$ cat config.mk
export PLATFORM = ihp-sg13g2
export DESIGN_NAME = dac_sample_feeder
export DESIGN_NICKNAME = d
export VERILOG_FILES = /design/src/rtl/dac_feeder_pkg.sv /design/src/rtl/dac_sample_fifo.sv /design/src/rtl/dac_sample_feeder.sv
export SDC_FILE = /design/constraint.sdc
export NUM_CORES = 1
export LEC_CHECK = 0
export CAP_MARGIN = 20
export CORE_MARGIN = 22
export CORE_UTILIZATION = 45
export CTS_BUF_LIST = sg13g2_buf_4 sg13g2_buf_8
export DETAILED_ROUTE_END_ITERATION = 12
export DONT_BUFFER_PORTS = 1
export PLACE_DENSITY = 0.65
export SYNTH_ARGS = -nofsm -noshare
export SYNTH_HDL_FRONTEND = slang
export SYNTH_HIERARCHICAL = 1
export SYNTH_SLANG_ARGS = --single-unit
$ cat constraint.sdc
create_clock -name clk -period 3.1 [get_ports clk]
set_clock_uncertainty 0.1 [all_clocks]
set_input_delay 0.465 -clock clk [delete_from_list [all_inputs] [get_ports clk]]
set_output_delay 0.465 -clock clk [all_outputs]
set_load 0.01 [all_outputs]
$ cat src/rtl/dac_feeder_pkg.sv
// Shared types and constants for the DAC sample feeder.
package dac_feeder_pkg;

    localparam int DAC_DATA_W   = 12;
    localparam int UNDERRUN_W   = 8;
    localparam int UNDERRUN_MAX = 255;

    typedef enum logic [1:0] {
        IDLE,
        LOAD,
        START,
        WAIT_DONE
    } feeder_state_e;

    // Increment that sticks at UNDERRUN_MAX instead of wrapping.
    function automatic logic [UNDERRUN_W-1:0] sat_inc(input logic [UNDERRUN_W-1:0] value);
        return (value == UNDERRUN_W'(UNDERRUN_MAX)) ? value : value + UNDERRUN_W'(1);
    endfunction

endpackage

$ cat src/rtl/dac_sample_fifo.sv
// Synchronous sample FIFO with flush, full/empty/level and a sticky overflow flag.
// The read port is a pop: the head sample is registered into rd_data and held
// there until the next pop.
module dac_sample_fifo
    import dac_feeder_pkg::*;
#(
    parameter int DEPTH = 16
) (
    input  logic                   clk,
    input  logic                   rst,
    input  logic                   flush,
    input  logic                   wr_en,
    input  logic [DAC_DATA_W-1:0]  wr_data,
    input  logic                   rd_en,
    output logic [DAC_DATA_W-1:0]  rd_data,
    output logic                   full,
    output logic                   empty,
    output logic [$clog2(DEPTH):0] level,
    output logic                   overflow
);

    localparam int AW = $clog2(DEPTH);

    logic [DAC_DATA_W-1:0] mem [DEPTH];
    logic [AW-1:0]         wr_ptr;
    logic [AW-1:0]         rd_ptr;
    logic                  do_wr;
    logic                  do_rd;

    assign full  = (level == (AW + 1)'(DEPTH));
    assign empty = (level == '0);
    // Flush wins over a same-cycle write; a write while full is dropped.
    assign do_wr = wr_en && !full && !flush;
    assign do_rd = rd_en && !empty;

    // Sample storage.
    // NOTE: the array has no reset; pointers and level alone define which
    // entries are valid, so it can map onto plain RAM.
    always_ff @(posedge clk) begin
        if (do_wr) begin
            mem[wr_ptr] <= wr_data;
        end
    end

    // Pointers, occupancy and the sticky overflow flag.
    // NOTE: sequential state uses non-blocking assignments only, so every
    // register here sees the pre-edge value of every other register.
    always_ff @(posedge clk) begin
        if (rst) begin
            wr_ptr   <= '0;
            rd_ptr   <= '0;
            level    <= '0;
            overflow <= 1'b0;
        end else if (flush) begin
            wr_ptr   <= '0;
            rd_ptr   <= '0;
            level    <= '0;
            overflow <= 1'b0;
        end else begin
            if (do_wr) wr_ptr <= wr_ptr + AW'(1);
            if (do_rd) rd_ptr <= rd_ptr + AW'(1);
            case ({do_wr, do_rd})
                2'b10:   level <= level + (AW + 1)'(1);
                2'b01:   level <= level - (AW + 1)'(1);
                default: ;
            endcase
            if (wr_en && full) overflow <= 1'b1;
        end
    end

    // Registered read port: holds the last popped sample.
    always_ff @(posedge clk) begin
        if (rst) begin
            rd_data <= '0;
        end else if (do_rd) begin
            rd_data <= mem[rd_ptr];
        end
    end

endmodule

$ cat src/rtl/dac_sample_feeder.sv
// Paces buffered 12-bit samples into one DAC controller channel: one
// conversion per sample-rate tick, handshaken with cnv_start / cnv_done.
// Optional: define DAC_FEEDER_TIMEOUT_EN to abandon a conversion after
// TIMEOUT_CYCLES cycles without cnv_done and flag timeout_err.
module dac_sample_feeder
    import dac_feeder_pkg::*;
#(
    parameter int DEPTH          = 16,
    parameter int TIMEOUT_CYCLES = 65535
) (
    input  logic                   clk,
    input  logic                   rst,
    input  logic                   enable,
    input  logic                   flush,
    input  logic [15:0]            period,
    input  logic                   wr_en,
    input  logic [DAC_DATA_W-1:0]  wr_data,
    input  logic                   cnv_done,
    output logic [DAC_DATA_W-1:0]  dac_data,
    output logic                   cnv_start,
    output logic                   busy,
    output logic                   fifo_full,
    output logic                   fifo_empty,
    output logic [$clog2(DEPTH):0] fifo_level,
    output logic [UNDERRUN_W-1:0]  underrun_cnt,
    output logic                   overflow,
    output logic                   timeout_err
);

    if (DEPTH < 2 || (DEPTH & (DEPTH - 1)) != 0) begin : g_depth_check
        $error("DEPTH must be a power of two and at least 2");
    end
    if (TIMEOUT_CYCLES < 1) begin : g_timeout_check
        $error("TIMEOUT_CYCLES must be at least 1");
    end

    feeder_state_e state;
    feeder_state_e next_state;

    logic [15:0] count;
    logic [15:0] period_r;
    logic [15:0] cur_period;
    logic        tick;
    logic        pending;
    logic        go;
    logic        pop;
    logic        underrun_hit;

    // ---------------- sample-rate timer ----------------
    // The live period is only sampled while the count sits at 0, so a new
    // period value takes effect at the next wrap.
    assign cur_period = (count == '0) ? period : period_r;
    assign tick       = enable && ((cur_period == '0) || (count == cur_period - 16'd1));

    // Timer count and the period captured for the current interval.
    always_ff @(posedge clk) begin
        if (rst) begin
            count    <= '0;
            period_r <= '0;
        end else begin
            period_r <= cur_period;
            if (!enable || tick) begin
                count <= '0;
            end else begin
                count <= count + 16'd1;
            end
        end
    end

    // A tick is acted on in the same cycle when the FSM is idle; otherwise it
    // is remembered once in pending and any further ticks are dropped.
    assign go           = (state == IDLE) && enable && (pending || tick);
    assign underrun_hit = go && fifo_empty;

    // pending flag: consumed whenever an idle FSM acts on it.
    always_ff @(posedge clk) begin
        if (rst) begin
            pending <= 1'b0;
        end else if (go) begin
            pending <= 1'b0;
        end else if (tick) begin
            pending <= 1'b1;
        end
    end

    // Saturating underrun counter; flush clears it.
    always_ff @(posedge clk) begin
        if (rst || flush) begin
            underrun_cnt <= '0;
        end else if (underrun_hit) begin
            underrun_cnt <= sat_inc(underrun_cnt);
        end
    end

    // ---------------- optional cnv_done timeout ----------------
`ifdef DAC_FEEDER_TIMEOUT_EN
    localparam int TW = $clog2(TIMEOUT_CYCLES + 1);

    logic [TW-1:0] wait_cnt;
    logic          timeout_hit;

    assign timeout_hit = (state == WAIT_DONE) && !cnv_done &&
                         (wait_cnt == TW'(TIMEOUT_CYCLES - 1));

    // Cycles spent in WAIT_DONE for the current conversion.
    always_ff @(posedge clk) begin
        if (rst || state != WAIT_DONE) begin
            wait_cnt <= '0;
        end else begin
            wait_cnt <= wait_cnt + TW'(1);
        end
    end

    // Sticky timeout flag; flush clears it.
    always_ff @(posedge clk) begin
        if (rst || flush) begin
            timeout_err <= 1'b0;
        end else if (timeout_hit) begin
            timeout_err <= 1'b1;
        end
    end
`else
    assign timeout_err = 1'b0;
`endif

    // ---------------- conversion FSM ----------------
    // State register.
    always_ff @(posedge clk) begin
        if (rst) begin
            state <= IDLE;
        end else begin
            state <= next_state;
        end
    end

    // Next-state logic. The FIFO pop is issued on the IDLE->LOAD transition so
    // the sample sits in the read register throughout LOAD, one full cycle
    // ahead of cnv_start.
    // NOTE: every signal written here gets a default first, so no path can
    // leave one unassigned and infer a latch.
    always_comb begin
        next_state = state;
        pop        = 1'b0;
        case (state)
            IDLE: begin
                if (go && !fifo_empty) begin
                    next_state = LOAD;
                    pop        = 1'b1;
                end
            end
            LOAD:  next_state = START;
            START: next_state = WAIT_DONE;
            WAIT_DONE: begin
                if (cnv_done) begin
                    next_state = IDLE;
                end
`ifdef DAC_FEEDER_TIMEOUT_EN
                else if (timeout_hit) begin
                    next_state = IDLE;
                end
`endif
            end
            default: next_state = IDLE;
        endcase
    end

    assign cnv_start = (state == START);
    assign busy      = (state != IDLE);

    dac_sample_fifo #(
        .DEPTH(DEPTH)
    ) u_fifo (
        .clk     (clk),
        .rst     (rst),
        .flush   (flush),
        .wr_en   (wr_en),
        .wr_data (wr_data),
        .rd_en   (pop),
        .rd_data (dac_data),
        .full    (fifo_full),
        .empty   (fifo_empty),
        .level   (fifo_level),
        .overflow(overflow)
    );

endmodule
# Yosys cells after proc, flatten, opt, wreduce, memory -nomap -nowiden
# Memory sizes are Yosys's and may differ from the RTL's. A register that Yosys moved wholly into a read port is not among the register bits.
# Index checks and enable logic that the tools add are counted.
[classes]
addsub = 7
n_eq_ne = 10
muxes = 9
bitwise_logic = 1
reduce_logical = 28
[op_table]
columns = ["operator", "count"]
rows = [
  ["$logic_not 16->1", 2],
  ["$add 16x1->16 const B", 1],
  ["$eq 16x16->1", 1],
  ["$mux 16", 1],
  ["$sub 16x1->16 const B", 1],
  ["$pmux 5 s2", 1],
  ["$logic_and 1x1->1", 9],
  ["$add 4x1->4 const B", 2],
  ["$add 8x1->8 const B", 1],
  ["$eq 8x8->1 const B", 1],
  ["$pmux 2 s4", 1],
  ["$eq 2x2->1 const B", 3],
  ["$reduce_or 2->1", 3],
  ["$add 5x1->5 const B", 1],
  ["$eq 5x5->1 const B", 1],
  ["$logic_not 5->1", 1],
  ["$sub 5x1->5 const B", 1],
  ["$eq 2x1->1 const B", 2],
  ["$logic_not 1->1", 4],
  ["$logic_or 1x1->1", 4],
  ["$mux 1", 4],
  ["$mux 2", 2],
  ["$reduce_and 2->1", 2],
  ["$reduce_bool 2->1", 2],
  ["other kinds (4)", 4],
]
[totals]
reg_bits = 57
ramBits = 192
in_bits = 34
elab_cells = 65
memories = 1
[memory_table]
columns = ["name", "words", "width", "read_ports", "rd_clocked_by_memory_dff", "wr", "line", "source"]
rows = [
  ["u_fifo.mem", 16, 12, 1, 1, 1, "dac_sample_fifo.sv:24", "logic [DAC_DATA_W-1:0] mem [DEPTH];"],
]

# Logic depth before layout (Yosys ltp)
# Gate-level depths: netlist (run 1).
[logic_depth]
word_depth = 14
ltp_mapped = 20
mapped_depth_nobuf = 13

# Cells and area by module
# Netlist (run 1), hierarchy kept.
[by_module_without_submodules]
columns = ["mod", "n_inst", "cells_per_inst", "area_each_um2", "seq_area_each_um2"]
rows = [
  ["dac_sample_fifo", 1, 697, 18984.0, 10679.6],
  ["dac_sample_feeder", 1, 352, 5328.7, 2106.5],
]

# Worst setup path before layout (run 1)
# OpenSTA, ideal clock, no wires.
[synth_timing]
path_type = "input port to flip-flop"
start = "in period[3]"
end = "reg u_fifo.rd_data[0] (read register of u_fifo.mem)"
setup_ns = 0.126
arrival_time_ns = 2.577
t_required_ns = 2.874
path_slack_ns = 0.297
path_stages = 18
n_path_buf = 5
cell_sequence = "or4_1 -> buf_1 -> nor3_1 -> mux2_1 -> nand2_1 -> mux2_1 -> a221oi_1 -> and4_1 -> a221oi_1 -> buf_4 -> buf_8 -> nor3_1 -> inv_1 -> a21oi_1 -> buf_2 -> buf_1 -> nand2_1 -> a21oi_1"
[synth_between]
elab_chain_cells = 11
[synth_rtl]
columns = ["item", "line", "source"]
rows = [
  ["from (decl)", "dac_sample_feeder.sv:15", "input logic [15:0] period,"],
  ["$mux 16 (*)", "dac_sample_feeder.sv:52", "assign cur_period = (count == '0) ? period : period_r;"],
  ["$sub 16x1->16", "dac_sample_feeder.sv:53", "assign tick = enable && ((cur_period == '0) || (count == cur_period - 16'd1));"],
  ["$eq 16x16->1", "dac_sample_feeder.sv:53", ""],
  ["$logic_or 1x1->1 (*)", "dac_sample_feeder.sv:53", ""],
  ["$logic_and 1x1->1 (*)", "dac_sample_feeder.sv:53", ""],
  ["$logic_or 1x1->1 (*)", "dac_sample_feeder.sv:72", "assign go = (state == IDLE) && enable && (pending || tick);"],
  ["$logic_and 1x1->1 (*)", "dac_sample_feeder.sv:72", ""],
  ["$logic_and 1x1->1 (*)", "dac_sample_feeder.sv:146", "if (go && !fifo_empty) begin"],
  ["$mux 1 (*)", "dac_sample_feeder.sv:146", ""],
  ["$mux 1 (*)", "dac_sample_feeder.sv:144", "case (state)"],
  ["named net pop", "dac_sample_feeder.sv:46", "logic pop;"],
  ["$logic_and 1x1->1 (*)", "dac_sample_fifo.sv:34", "assign do_rd = rd_en && !empty;"],
  ["to (decl)", "dac_sample_fifo.sv:15", "output logic [DAC_DATA_W-1:0] rd_data,"],
]
# Mark *: on every way through the listed nets, which the timed path passes. The rest lies on a longest branch.
# A chain may end at the register's enable or synchronous reset.

# Worst setup path after layout (run 1)
[layout_timing]
start = "reg count[12]"
end = "reg u_fifo.rd_ptr[3]"
[layout_between]
elab_chain_cells = 12
[layout_rtl]
columns = ["item", "line", "source"]
rows = [
  ["from (decl)", "dac_sample_feeder.sv:40", "logic [15:0] count;"],
  ["from (signal assigned)", "dac_sample_feeder.sv:65", "count <= count + 16'd1;"],
  ["$logic_not 16->1", "dac_sample_feeder.sv:52", ""],
  ["$mux 16", "dac_sample_feeder.sv:52", ""],
  ["$sub 16x1->16", "dac_sample_feeder.sv:53", ""],
  ["$eq 16x16->1", "dac_sample_feeder.sv:53", ""],
  ["$logic_or 1x1->1 (*)", "dac_sample_feeder.sv:53", ""],
  ["$logic_and 1x1->1 (*)", "dac_sample_feeder.sv:53", ""],
  ["$logic_or 1x1->1 (*)", "dac_sample_feeder.sv:72", ""],
  ["$logic_and 1x1->1 (*)", "dac_sample_feeder.sv:72", ""],
  ["$logic_and 1x1->1 (*)", "dac_sample_feeder.sv:146", ""],
  ["$mux 1 (*)", "dac_sample_feeder.sv:146", ""],
  ["$mux 1 (*)", "dac_sample_feeder.sv:144", ""],
  ["named net pop", "dac_sample_feeder.sv:46", ""],
  ["$logic_and 1x1->1 (*)", "dac_sample_fifo.sv:34", ""],
  ["to (signal assigned)", "dac_sample_fifo.sv:61", "if (do_rd) rd_ptr <= rd_ptr + AW'(1);"],
  ["to (decl)", "dac_sample_fifo.sv:26", "logic [AW-1:0] rd_ptr;"],
]
# Marks and branches as above.

==> results of run 1 <==
==> logic make-up after synthesis <==
family,after synthesis,synth area share (%)
AOI/OAI and AO/OA,77,3.051
xor gates and xnor gates,32,1.910
buffers and inverters,130,6.381
DFF,261,52.59
muxes,282,25.97
other,3,0.08955
and+or+nand+nor,264,10.01
==> sequential cells by signal, indices dropped and copies added, names as in the netlist <==
name             flops
count               16
pending              1
period_r            16
state                2
u_fifo/level         5
u_fifo/mem         192
u_fifo/overflow      1
u_fifo/rd_data      12
u_fifo/rd_ptr        4
u_fifo/wr_ptr        4
underrun_cnt         8
==> power groups by stage <==
stage	clock network, mW	logic (mW)	registers, mW
finish	2.04	0.311	4.70
CTS	2.07	0.307	4.69
global route	2.20	0.343	4.70
floorplan	0	0.287	4.73
global placement	0	0.303	4.74
detailed placement	0	0.305	4.74
==> final cells by class <==
type	count	area, µm²	area share [%]
multi-input combinational	655	9972	37.65
inverter	25	136.1	0.5137
clock inverter	2	12.70	0.04795
tie	262	1901	7.179
timing repair buffer	68	524.4	1.980
sequential	261	12790	48.27
clock buffer	49	1156	4.363
==> final timing paths <==
| check | start | to | slack [ns] | cells past startpoint |
|---|---|---|---|---|
| worst max-delay path | count[12] | u_fifo/rd_ptr[3] | 0.24 | 15 |
| worst min register to register | pending | pending | 0.19 | 2 |
| worst max register to register | count[12] | u_fifo/rd_ptr[3] | 0.24 | 15 |
| worst min-delay path | rst | u_fifo/rd_data[10] | 0.14 | 1 |
==> critical path, cell delays in order, from the launching register on <==
cell	delay, ns
sg13g2_dfrbpq_1	0.24
sg13g2_nor4_2	0.22
sg13g2_and4_2	0.29
sg13g2_buf_2	0.17
sg13g2_nand4_1	0.18
sg13g2_nand2_1	0.17
sg13g2_a22oi_1	0.11
sg13g2_a21oi_1	0.08
sg13g2_and4_1	0.19
sg13g2_a221oi_1	0.11
sg13g2_nor3_1	0.18
sg13g2_inv_1	0.15
sg13g2_a21oi_2	0.15
sg13g2_buf_1	0.11
sg13g2_nand4_1	0.13
sg13g2_mux2_1	0.16
==> cells in the final DEF (no fill, tap or decap), drive strengths merged, types with 7 or more instances in the layout <==
| master | n |
|---|---|
| xnor2 | 21 |
| inv | 27 |
| nand2 | 59 |
| xor2 | 11 |
| mux2 | 222 |
| nor2 | 52 |
| or3 | 7 |
| mux4 | 60 |
| o21ai | 21 |
| nand2b | 9 |
| and2 | 16 |
| dfrbpq | 261 |
| nand3 | 27 |
| nor3 | 23 |
| buf | 117 |
| or2 | 10 |
| or4 | 10 |
| nor4 | 13 |
| nor2b | 14 |
| tiehi | 261 |
| a21oi | 45 |
| nand4 | 15 |
==> timing repair <==
item                                    in CTS  in global routing
endpoints found under the hold margin        0                  0
resized for setup                            0                  6
endpoints found under the setup margin       0                 19
==> metrics by stage <==
stage | utilization, % | power [mW] | instances | setup slack, ns | hold slack (ns)
after floorplan | - | 5.017 | 1308 | 0.2967 | 0.1643
after global placement | 47.22 | 5.043 | 1271 | 0.09278 | 0.1794
after detailed placement | 47.22 | 5.047 | 1271 | 0.05178 | 0.1771
after CTS | 49.40 | 7.073 | 1322 | 0.02482 | 0.1426
after global routing | 49.45 | 7.237 | 1322 | 0.002615 | 0.1208
final | 49.45 | 7.051 | 1322 | 0.2400 | 0.1351
==> routing by layer <==
layer   global-route usage, %  share of wire, %  vias to the layer above
Metal5                      0                 0                        -
Metal4                      0               1.6                        0
Metal3                  11.68                45                       86
Metal2                  17.50                53                     3676
Metal1                      -                 -                     4303
==> metrics.md, run 1 <==
| Metric | Value |
|---|---|
| Maximum VDD drop | `3.736 mV` |
| WL/cell | `31.16 µm` |
| Peak Freq | `349.7 MHz` |
| Gate power share | `between 4 and 5%` |
| Fillcell total | `2932` |
| Initial core utilization | `45.39%` |
| Relative max-transition margin | `77.30%` |
| Total Metal4 wirelength after detailed routing | `656 µm` |
| Actual transition at the worst max-transition pin | `0.5693 ns` |
| Switching power total | `1.059 mW` |
| Area leader, netlist | `sg13g2_dfrbpq_1` |
| Sequential group share of total power | `66.6%` |
| Vias post-DR | `8065` |
| Post-synth top cells | `sg13g2_dfrbpq_1 (261), sg13g2_mux2_1 (222), sg13g2_mux4_1 (60), sg13g2_nand2_1 (59), sg13g2_nor2_1 (52)` |
| Final count of hold timing violations | `0` |
| Number of instances in the synthesized netlist | `1049` |
| Vias in the first global route | `8823` |
| Max cap viols | `0` |
| Final slew viol count | `0` |
| Clock network fraction of total power | `29.0%` |
| Unrepaired setup endpoints after global routing | `no` |
| Kind of critical path | `reg2reg` |
| Metal3 wire length | `~19 mm` |
| Num tapcells | `0` |
| Htree depth | `3` |
| Leakage power total | `roughly 1800 nW` |
| Setup Fix Bufs, Post-CTS | `0` |
| Area share of the largest cell type after synthesis | `between 50% and 60%` |
| Data required time at the worst endpoint | `3.17 ns` |
| Number of synthesized register bits | `261` |
| Number of antenna repair diodes | `0` |
| Site Rows | `between 60 and 70` |
| Time the final worst path needs with I/O delays and setup | `2.860 ns` |
| Antenna violations before repair | `0` |
| Most frequent cell after synthesis | `sg13g2_dfrbpq_1` |
| Number of max-fanout violations in the final report | `0` |
| Area of all placed cells without fillers | `0.02649 mm²` |
| Setup TNS Final | `0 ns` |
| Number of hold buffers added after cts | `0` |
| Worst Hold Class | `in2reg` |
| Number of buffers added by the clock tree synthesis step | `42` |
| Post-detailed-route count of antenna-violating nets | `0` |
| Sink count of the clock tree | `approximately 260` |
| Share of final-layout standard cells stronger than drive strength 1 | `under 10%` |
| Switching Share | `15.02%` |
| Cell chosen for the clock root | `sg13g2_buf_8` |
| Final wirelength | `around 41 mm` |
| Area post-placement | `0.02530 mm²` |
| CTS tree | `done` |
| Final worst-path cycle share | `92.26%` |
| Length of the first detailed-routing pass in iterations | `5` |
| Clock edge transition at the registers on the reported setup and hold paths | `approximately 0.03 ns` |
| Sequential-to-total area share from yosys stat | `52.59%` |
| Dominant register cell in the synthesized netlist | `sg13g2_dfrbpq_1` |
| Die footprint | `0.07642 mm²` |
| Via count normalized by instance count | `a little over 6` |
| Global-route usage over all layers | `7.151%` |
| Buffers from clock root to sink, at most | `3` |
| Cell Pwr Density | `266.2 mW/mm²` |
| Cell Int Power | `5.990 mW` |
| Die Wd | `276.4 µm` |
| 1st-iter DRT viols | `301` |
| Die outline height | `approximately 280 µm` |
| Half-perimeter wire length after placement | `30.13 mm` |
| Maximum fanout encountered on the critical timing path | `8` |
| Pin count of the biggest net entering global routing | `38` |
| Total congestion overflow | `0` |
| Worst Setup Start Kind | `register` |
| NumNets Final | `1349` |
| Crit path capture type | `register` |
| Post-synthesis area per instance | `23.18 µm²` |
| Cell area after technology mapping | `0.02431 mm²` |
| # DRC | `0` |
| Number of buffers added on ports | `0` |
| Run status | `complete, no violations` |
| # IOs | `65` |
| Area Overhead vs Synth | `8.948%` |
| Clock insertion delay at the later pin of the skew report | `0.29 ns` |
| Distinct cells, synth | `37` |
| Core Box Area | `approximately 0.054 mm²` |
| GP Congestion | `0.5152` |
| Number of warnings issued by yosys | `4` |
| Global-route wire length before repair | `approximately 63 mm` |
| # setup viols final | `0` |
| Worst path arrival time | `2.93 ns` |
| Main area contributors after synthesis | `sg13g2_dfrbpq_1 (53%), sg13g2_mux2_1 (17%), sg13g2_mux4_1 (9.4%)` |
| Metal2 wire length | `22.02 mm` |
(Power assumes the default switching activity.)
==> run 2, diff against run 1 <==
--- a/config.mk
+++ b/config.mk
@@ -11,7 +11,7 @@
 export CTS_BUF_LIST = sg13g2_buf_4 sg13g2_buf_8
 export DETAILED_ROUTE_END_ITERATION = 12
 export DONT_BUFFER_PORTS = 1
-export PLACE_DENSITY = 0.65
+export PLACE_DENSITY_LB_ADDON = 0.25
 export SYNTH_ARGS = -nofsm -noshare
 export SYNTH_HDL_FRONTEND = slang
 export SYNTH_HIERARCHICAL = 1
==> metrics.md, run 2 (synthesis gave the netlist of run 1 again) <==
| Metric | Value |
|---|---|
| Time the final worst path needs with I/O delays and setup | `about 2.9 ns` |
| # DRC | `0` |
| R2R setup slack | `around 0.2 ns` |
| Area of all placed cells without fillers | `0.02652 mm²` |
| Die footprint | `0.07642 mm²` |
| Leading cell types in the layout, fill and taps excluded | `sg13g2_dfrbpq_1 (261), sg13g2_tiehi (261), sg13g2_mux2_1 (222), sg13g2_mux4_1 (60), sg13g2_nand2_1 (59)` |
| Critical-path top delay cell | `sg13g2_and4_2` |
| Area of the multi-input gates | `0.009961 mm²` |
| Vias in the first global route | `8724` |
| Crit path capture type | `register` |
| Kind of critical path | `reg2reg` |
| Final worst-path cycle share | `roughly 93%` |
| Post-route worst hold slack | `between 0.1 and 0.15 ns` |
| Length of the first detailed-routing pass in iterations | `4` |
| NumNets Final | `1354` |
| Worst path arrival time | `between 2 and 3 ns` |
| Max cap viols | `0` |
| 1st-iter DRT viols | `around 360` |
| Actual transition at the worst max-transition pin | `0.7363 ns` |
| Share of final-layout standard cells stronger than drive strength 1 | `5.803%` |
| Number of buffers added by the clock tree synthesis step | `42` |
| Cell Pwr Density | `265.8 mW/mm²` |
| Largest registers in the final layout | `u_fifo/mem (192), count (16), period_r (16)` |
| Fillcell total | `between 2000 and 3000` |
| Sequential group share of total power | `66.6%` |
| Worst Hold Class | `in2reg` |
| Sink count of the clock tree | `between 200 and 300` |
| Maximum VDD drop | `3.156 mV` |
| Data required time at the worst endpoint | `approximately 3.2 ns` |
| Site Rows | `61` |
| Cell Int Power | `5.991 mW` |
| Initial core utilization | `45.39%` |
| Final core area utilization | `49.51%` |
| Die Wd | `~280 µm` |
| # setup viols final | `0` |
| Global-route usage over all layers | `between 7 and 8%` |
| Cells on worst reg2reg path | `16` |
| Core Box Area | `0.05357 mm²` |
| Total congestion overflow | `0` |
| Final slew viol count | `0` |
| Cells traversed along the worst timing path | `nor4_1 -> and4_2 -> buf_2 -> nand4_1 -> nand2_1 -> a22oi_1 -> a21oi_1 -> and4_1 -> a221oi_1 -> nor3_1 -> buf_1 -> o21ai_1 -> buf_2 -> buf_1 -> nand2_1 -> a21oi_1` |
| Cell chosen for the clock root | `sg13g2_buf_8` |
| Vias post-DR | `8093` |
| Number of buffers added on ports | `0` |
| WL/cell | `31.26 µm` |
| Hold depth | `1` |
| FF/Latch Area | `0.01279 mm²` |
| Area Overhead vs Synth | `9.075%` |
| Buffers from clock root to sink, at most | `3` |
| Global-route wire length before repair | `63.43 mm` |
| Die outline height | `276.4 µm` |
| Gate power share | `4.4%` |
| GP Congestion | `0.5193` |
| PnR worst setup slack | `0.2041 ns` |
| Number of hold buffers added after cts | `0` |
| Clock edge transition at the registers on the reported setup and hold paths | `0.03 ns` |
| Switching power total | `between 1 and 1.5 mW` |
| Pin count of the biggest net entering global routing | `38` |
| CTS tree | `done` |
| Final count of hold timing violations | `0` |
| Leakage power total | `1832 nW` |
| # IOs | `65` |
| Setup TNS Final | `0 ns` |
| Worst Setup Start Kind | `register` |
| Max FFs per register | `192` |
| Run status | `complete, no violations` |
| Switching Share | `14.97%` |
| Half-perimeter wire length after placement | `29.92 mm` |
| Number of antenna repair diodes | `0` |
| Post-detailed-route count of antenna-violating nets | `0` |
| Peak Freq | `345.3 MHz` |
| Worst Setup Slack post-DPL | `~0.11 ns` |
| Placed Cells incl. Taps | `1275` |
| Area post-placement | `0.02533 mm²` |
| Power, Total | `~7.0 mW` |
| Clock insertion delay at the later pin of the skew report | `0.29 ns` |
| Num tapcells | `0` |
| Final standard cell count with taps included and fillers excluded | `approximately 1300` |
| Final wirelength | `41.48 mm` |
| Maximum fanout encountered on the critical timing path | `8` |
| Delay of the slowest cell on the worst path | `0.32 ns` |
| Htree depth | `3` |
| Clock network fraction of total power | `29.0%` |
| Largest Register | `u_fifo/mem` |
| Relative max-transition margin | `~70%` |
| Via count normalized by instance count | `6.099` |
| Antenna violations before repair | `0` |
| Number of max-fanout violations in the final report | `0` |
[run 2: cell count changes in the layout (fill, tap and decap cells not counted)]
cell,previous run,this run
sg13g2_buf_2,13,16
sg13g2_nor4_2,6,5
sg13g2_buf_1,54,56
sg13g2_nor4_1,7,8
[run 2: metal layers]
layer | routed length [µm] | vias to the layer above | track usage (%)
Metal5 | 33 | - | 0
Metal4 | 502 | 7 | 0
Metal3 | 18600 | 103 | 11.68
Metal2 | 22350 | 3670 | 17.51
Metal1 | - | 4313 | -
[run 2: area by class of cell]
class / instances / area share [%]
multi-input combinational: 655 / 37.56
timing repair buffer: 73 / 2.135
inverter: 25 / 0.5131
clock buffer: 49 / 4.358
clock inverter: 2 / 0.04789
sequential: 261 / 48.21
tie: 262 / 7.170
[run 2: power groups by stage]
stage | registers [mW] | clock network [mW] | logic, mW
3_3_place_gp | 4.74 | 0 | 0.305
4_1_cts | 4.69 | 2.08 | 0.308
6_report | 4.70 | 2.04 | 0.311
2_1_floorplan | 4.73 | 0 | 0.287
5_1_grt | 4.70 | 2.19 | 0.344
3_5_place_dp | 4.74 | 0 | 0.306
[run 2: final timing paths]
check	start	to
hold reg to reg	pending	pending
setup / recovery	count[12]	u_fifo/rd_data[3]
hold / removal	rst	period_r[12]
setup reg to reg	count[12]	u_fifo/rd_data[3]
[run 2: timing repair]
item	in CTS	in global routing
setup buffers	0	1
gates resized for setup	0	3
endpoints found under the setup margin	0	16
[run 2: worst max-delay path: cells and delay by family (launching register included)]
kind            cells  cell delay (ns)
flops               1             0.23
buf+inv             4             0.62
simple gates        7             1.40
compound gates      5             0.42
==> run 3, diff against run 2 <==
==> constraint.sdc (replaced) <==
create_clock -name clk -period 2.6 [get_ports clk]
set_clock_uncertainty 0.1 [all_clocks]
set_input_delay 0.39 -clock clk [delete_from_list [all_inputs] [get_ports clk]]
set_output_delay 0.39 -clock clk [all_outputs]
set_load 0.01 [all_outputs]
==> metrics.md, run 3 (synthesis gave the netlist of run 1 again) <==
| Metric | Value |
|---|---|
| Run status | `complete, no violations` |
| Cells on worst reg2reg path | `17` |
| GP Congestion | `0.5200` |
| Global-route usage over all layers | `7.014%` |
| Buffers from clock root to sink, at most | `3` |
| Cell chosen for the clock root | `sg13g2_buf_8` |
| Global-route wire length before repair | `62.38 mm` |
| Largest Register | `u_fifo/mem` |
| # IOs | `65` |
| Core Box Area | `0.05357 mm²` |
| Critical path destination | `u_fifo/rd_ptr[3]` |
| WL/cell | `29.93 µm` |
| Antenna violations before repair | `0` |
| Critical R2R Launch | `count[6]` |
| Kind of critical path | `reg2reg` |
| Number of buffers added on ports | `0` |
| Num tapcells | `0` |
| # setup viols final | `0` |
| NumNets Final | `between 1000 and 1500` |
| Clock edge transition at the registers on the reported setup and hold paths | `0.03 ns` |
| Most common cell after layout, fill and taps aside | `sg13g2_tiehi` |
| Vias in the first global route | `8776` |
| Unrepaired setup endpoints after global routing | `yes` |
| Die footprint | `about 0.076 mm²` |
| Leakage power total | `1813 nW` |
| Capturing point of the worst reg2reg path | `u_fifo/rd_ptr[3]` |
| Via count normalized by instance count | `5.956` |
| Crit path capture type | `register` |
| Area Overhead vs Synth | `10.77%` |
| Gate power share | `4.6%` |
| Worst Setup Start Kind | `register` |
| Maximum VDD drop | `9.108 mV` |
| 1st-iter DRT viols | `308` |
| Cell Pwr Density | `312.3 mW/mm²` |
| Number of antenna repair diodes | `0` |
| Fillcell total | `between 2000 and 3000` |
| Data required time at the worst endpoint | `2.67 ns` |
| Leading cell types in the layout, fill and taps excluded | `sg13g2_tiehi (261), sg13g2_dfrbpq_1 (260), sg13g2_mux2_1 (221), sg13g2_buf_1 (90), sg13g2_mux4_1 (60)` |
| Setup TNS Final | `0 ns` |
| Initial core utilization | `45.39%` |
| Total congestion overflow | `0` |
| Max FFs per register | `192` |
| Worst path arrival time | `2.61 ns` |
| PnR worst setup slack | `slightly above 0.05 ns` |
| Final slew viol count | `0` |
| Die Wd | `~280 µm` |
| Half-perimeter wire length after placement | `30.60 mm` |
| Number of hold buffers added after cts | `0` |
| Peak Freq | `392.4 MHz` |
| Htree depth | `3` |
| Sequential group share of total power | `approximately two thirds` |
| Die outline height | `276.4 µm` |
| Post-detailed-route count of antenna-violating nets | `0` |
| Length of the first detailed-routing pass in iterations | `4` |
| Final worst-path cycle share | `98.01%` |
| Maximum fanout encountered on the critical timing path | `7` |
| Critical Path Source | `count[6]` |
| Actual transition at the worst max-transition pin | `0.4543 ns` |
| Time the final worst path needs with I/O delays and setup | `2.548 ns` |
| Number of max-fanout violations in the final report | `0` |
| Max cap viols | `0` |
| R2R setup slack | `0.05 ns` |
| Sink count of the clock tree | `261` |
| CTS tree | `done` |
| Site Rows | `61` |
| Clock insertion delay at the later pin of the skew report | `0.29 ns` |
| Final wirelength | `40.83 mm` |
| Number of buffers added by the clock tree synthesis step | `42` |
| Worst Hold Class | `in2reg` |
| Vias post-DR | `8124` |
| Final count of hold timing violations | `0` |
| Share of final-layout standard cells stronger than drive strength 1 | `between 6 and 7%` |
| Worst Setup Slack post-DPL | `-0.005970 ns` |
| Final standard cell count with taps included and fillers excluded | `1364` |
| Switching power total | `1.233 mW` |
| Largest registers in the final layout | `u_fifo/mem (192), count (16), period_r (16)` |
| Cell Int Power | `7.176 mW` |
| # DRC | `0` |
| Placed Cells incl. Taps | `1300` |
| Clock network fraction of total power | `28.9%` |
| Pin count of the biggest net entering global routing | `38` |
| Switching Share | `14.66%` |
| Relative max-transition margin | `81.88%` |
[run 3: how the worst min path moves through the flow]
stage                     slack [ns]  depth (start not counted)            to    startpoint
final                           0.06                          1   period_r[4]           rst
after global routing            0.02                          1   period_r[6]           rst
after CTS                       0.04                          1   period_r[7]           rst
after detailed placement        0.20                          2  period_r[10]  period_r[10]
after global placement          0.20                          2  period_r[10]  period_r[10]
after floorplan                 0.16                          2       pending       pending
[run 3: layer usage]
layer / routed length (µm) / global-route usage [%] / part of all wire [%]
Metal5: 0 / 0 / 0
Metal4: 635 / 0.06217 / 1.6
Metal2: 21670 / 16.88 / 53
Metal3: 18520 / 11.63 / 45
[run 3: metrics by stage]
step / hold slack [ns] / utilization, % / instance area (µm²) / power (mW)
finish: 0.06199 / 50.27 / 26930 / 8.410
global route: 0.01855 / 50.27 / 26930 / 8.636
detailed placement: 0.2030 / 47.68 / 25540 / 6.020
CTS: 0.04142 / 49.91 / 26740 / 8.442
global placement: 0.1976 / 47.68 / 25540 / 6.016
floorplan: 0.1643 / - / 26200 / 5.981
[run 3: power by group through the flow]
stage               registers (mW)  logic, mW  clock network, mW
finish                        5.60      0.383               2.43
global route                  5.60      0.420               2.62
CTS                           5.60      0.370               2.47
detailed placement            5.65      0.367                  0
global placement              5.65      0.364                  0
floorplan                     5.64      0.343                  0
[run 3: repair_timing]
action                                  4_1_cts  5_1_grt
pin swaps                                     2       11
cloned                                        0        0
resized for setup                             1       17
setup buffers                                 2       12
endpoints found under the setup margin        9       26
[run 3: layout make-up]
type | instances | area, µm² | area share (%)
flip-flops and latches | 261 | 12790 | 47.48
inverters | 25 | 137.9 | 0.5120
repair buffers | 111 | 899.9 | 3.342
tie cells | 262 | 1901 | 7.061
multi-input cells | 655 | 10020 | 37.22
clock buffers | 50 | 1179 | 4.379
[run 3: critical path, cell delays in order, from the launching register on]
cell and delay (ns):
sg13g2_dfrbpq_2 0.19, sg13g2_nor4_2 0.19, sg13g2_nand4_1 0.20, sg13g2_buf_4 0.15, sg13g2_buf_1 0.08, sg13g2_buf_1 0.08, sg13g2_mux2_1 0.13, sg13g2_xnor2_1 0.11
sg13g2_or4_1 0.17, sg13g2_nand3_1 0.05, sg13g2_and4_1 0.16, sg13g2_a221oi_1 0.11, sg13g2_nor3_2 0.17, sg13g2_inv_2 0.06, sg13g2_a21oi_2 0.09, sg13g2_buf_8 0.10
sg13g2_nand4_1 0.13, sg13g2_mux2_1 0.17
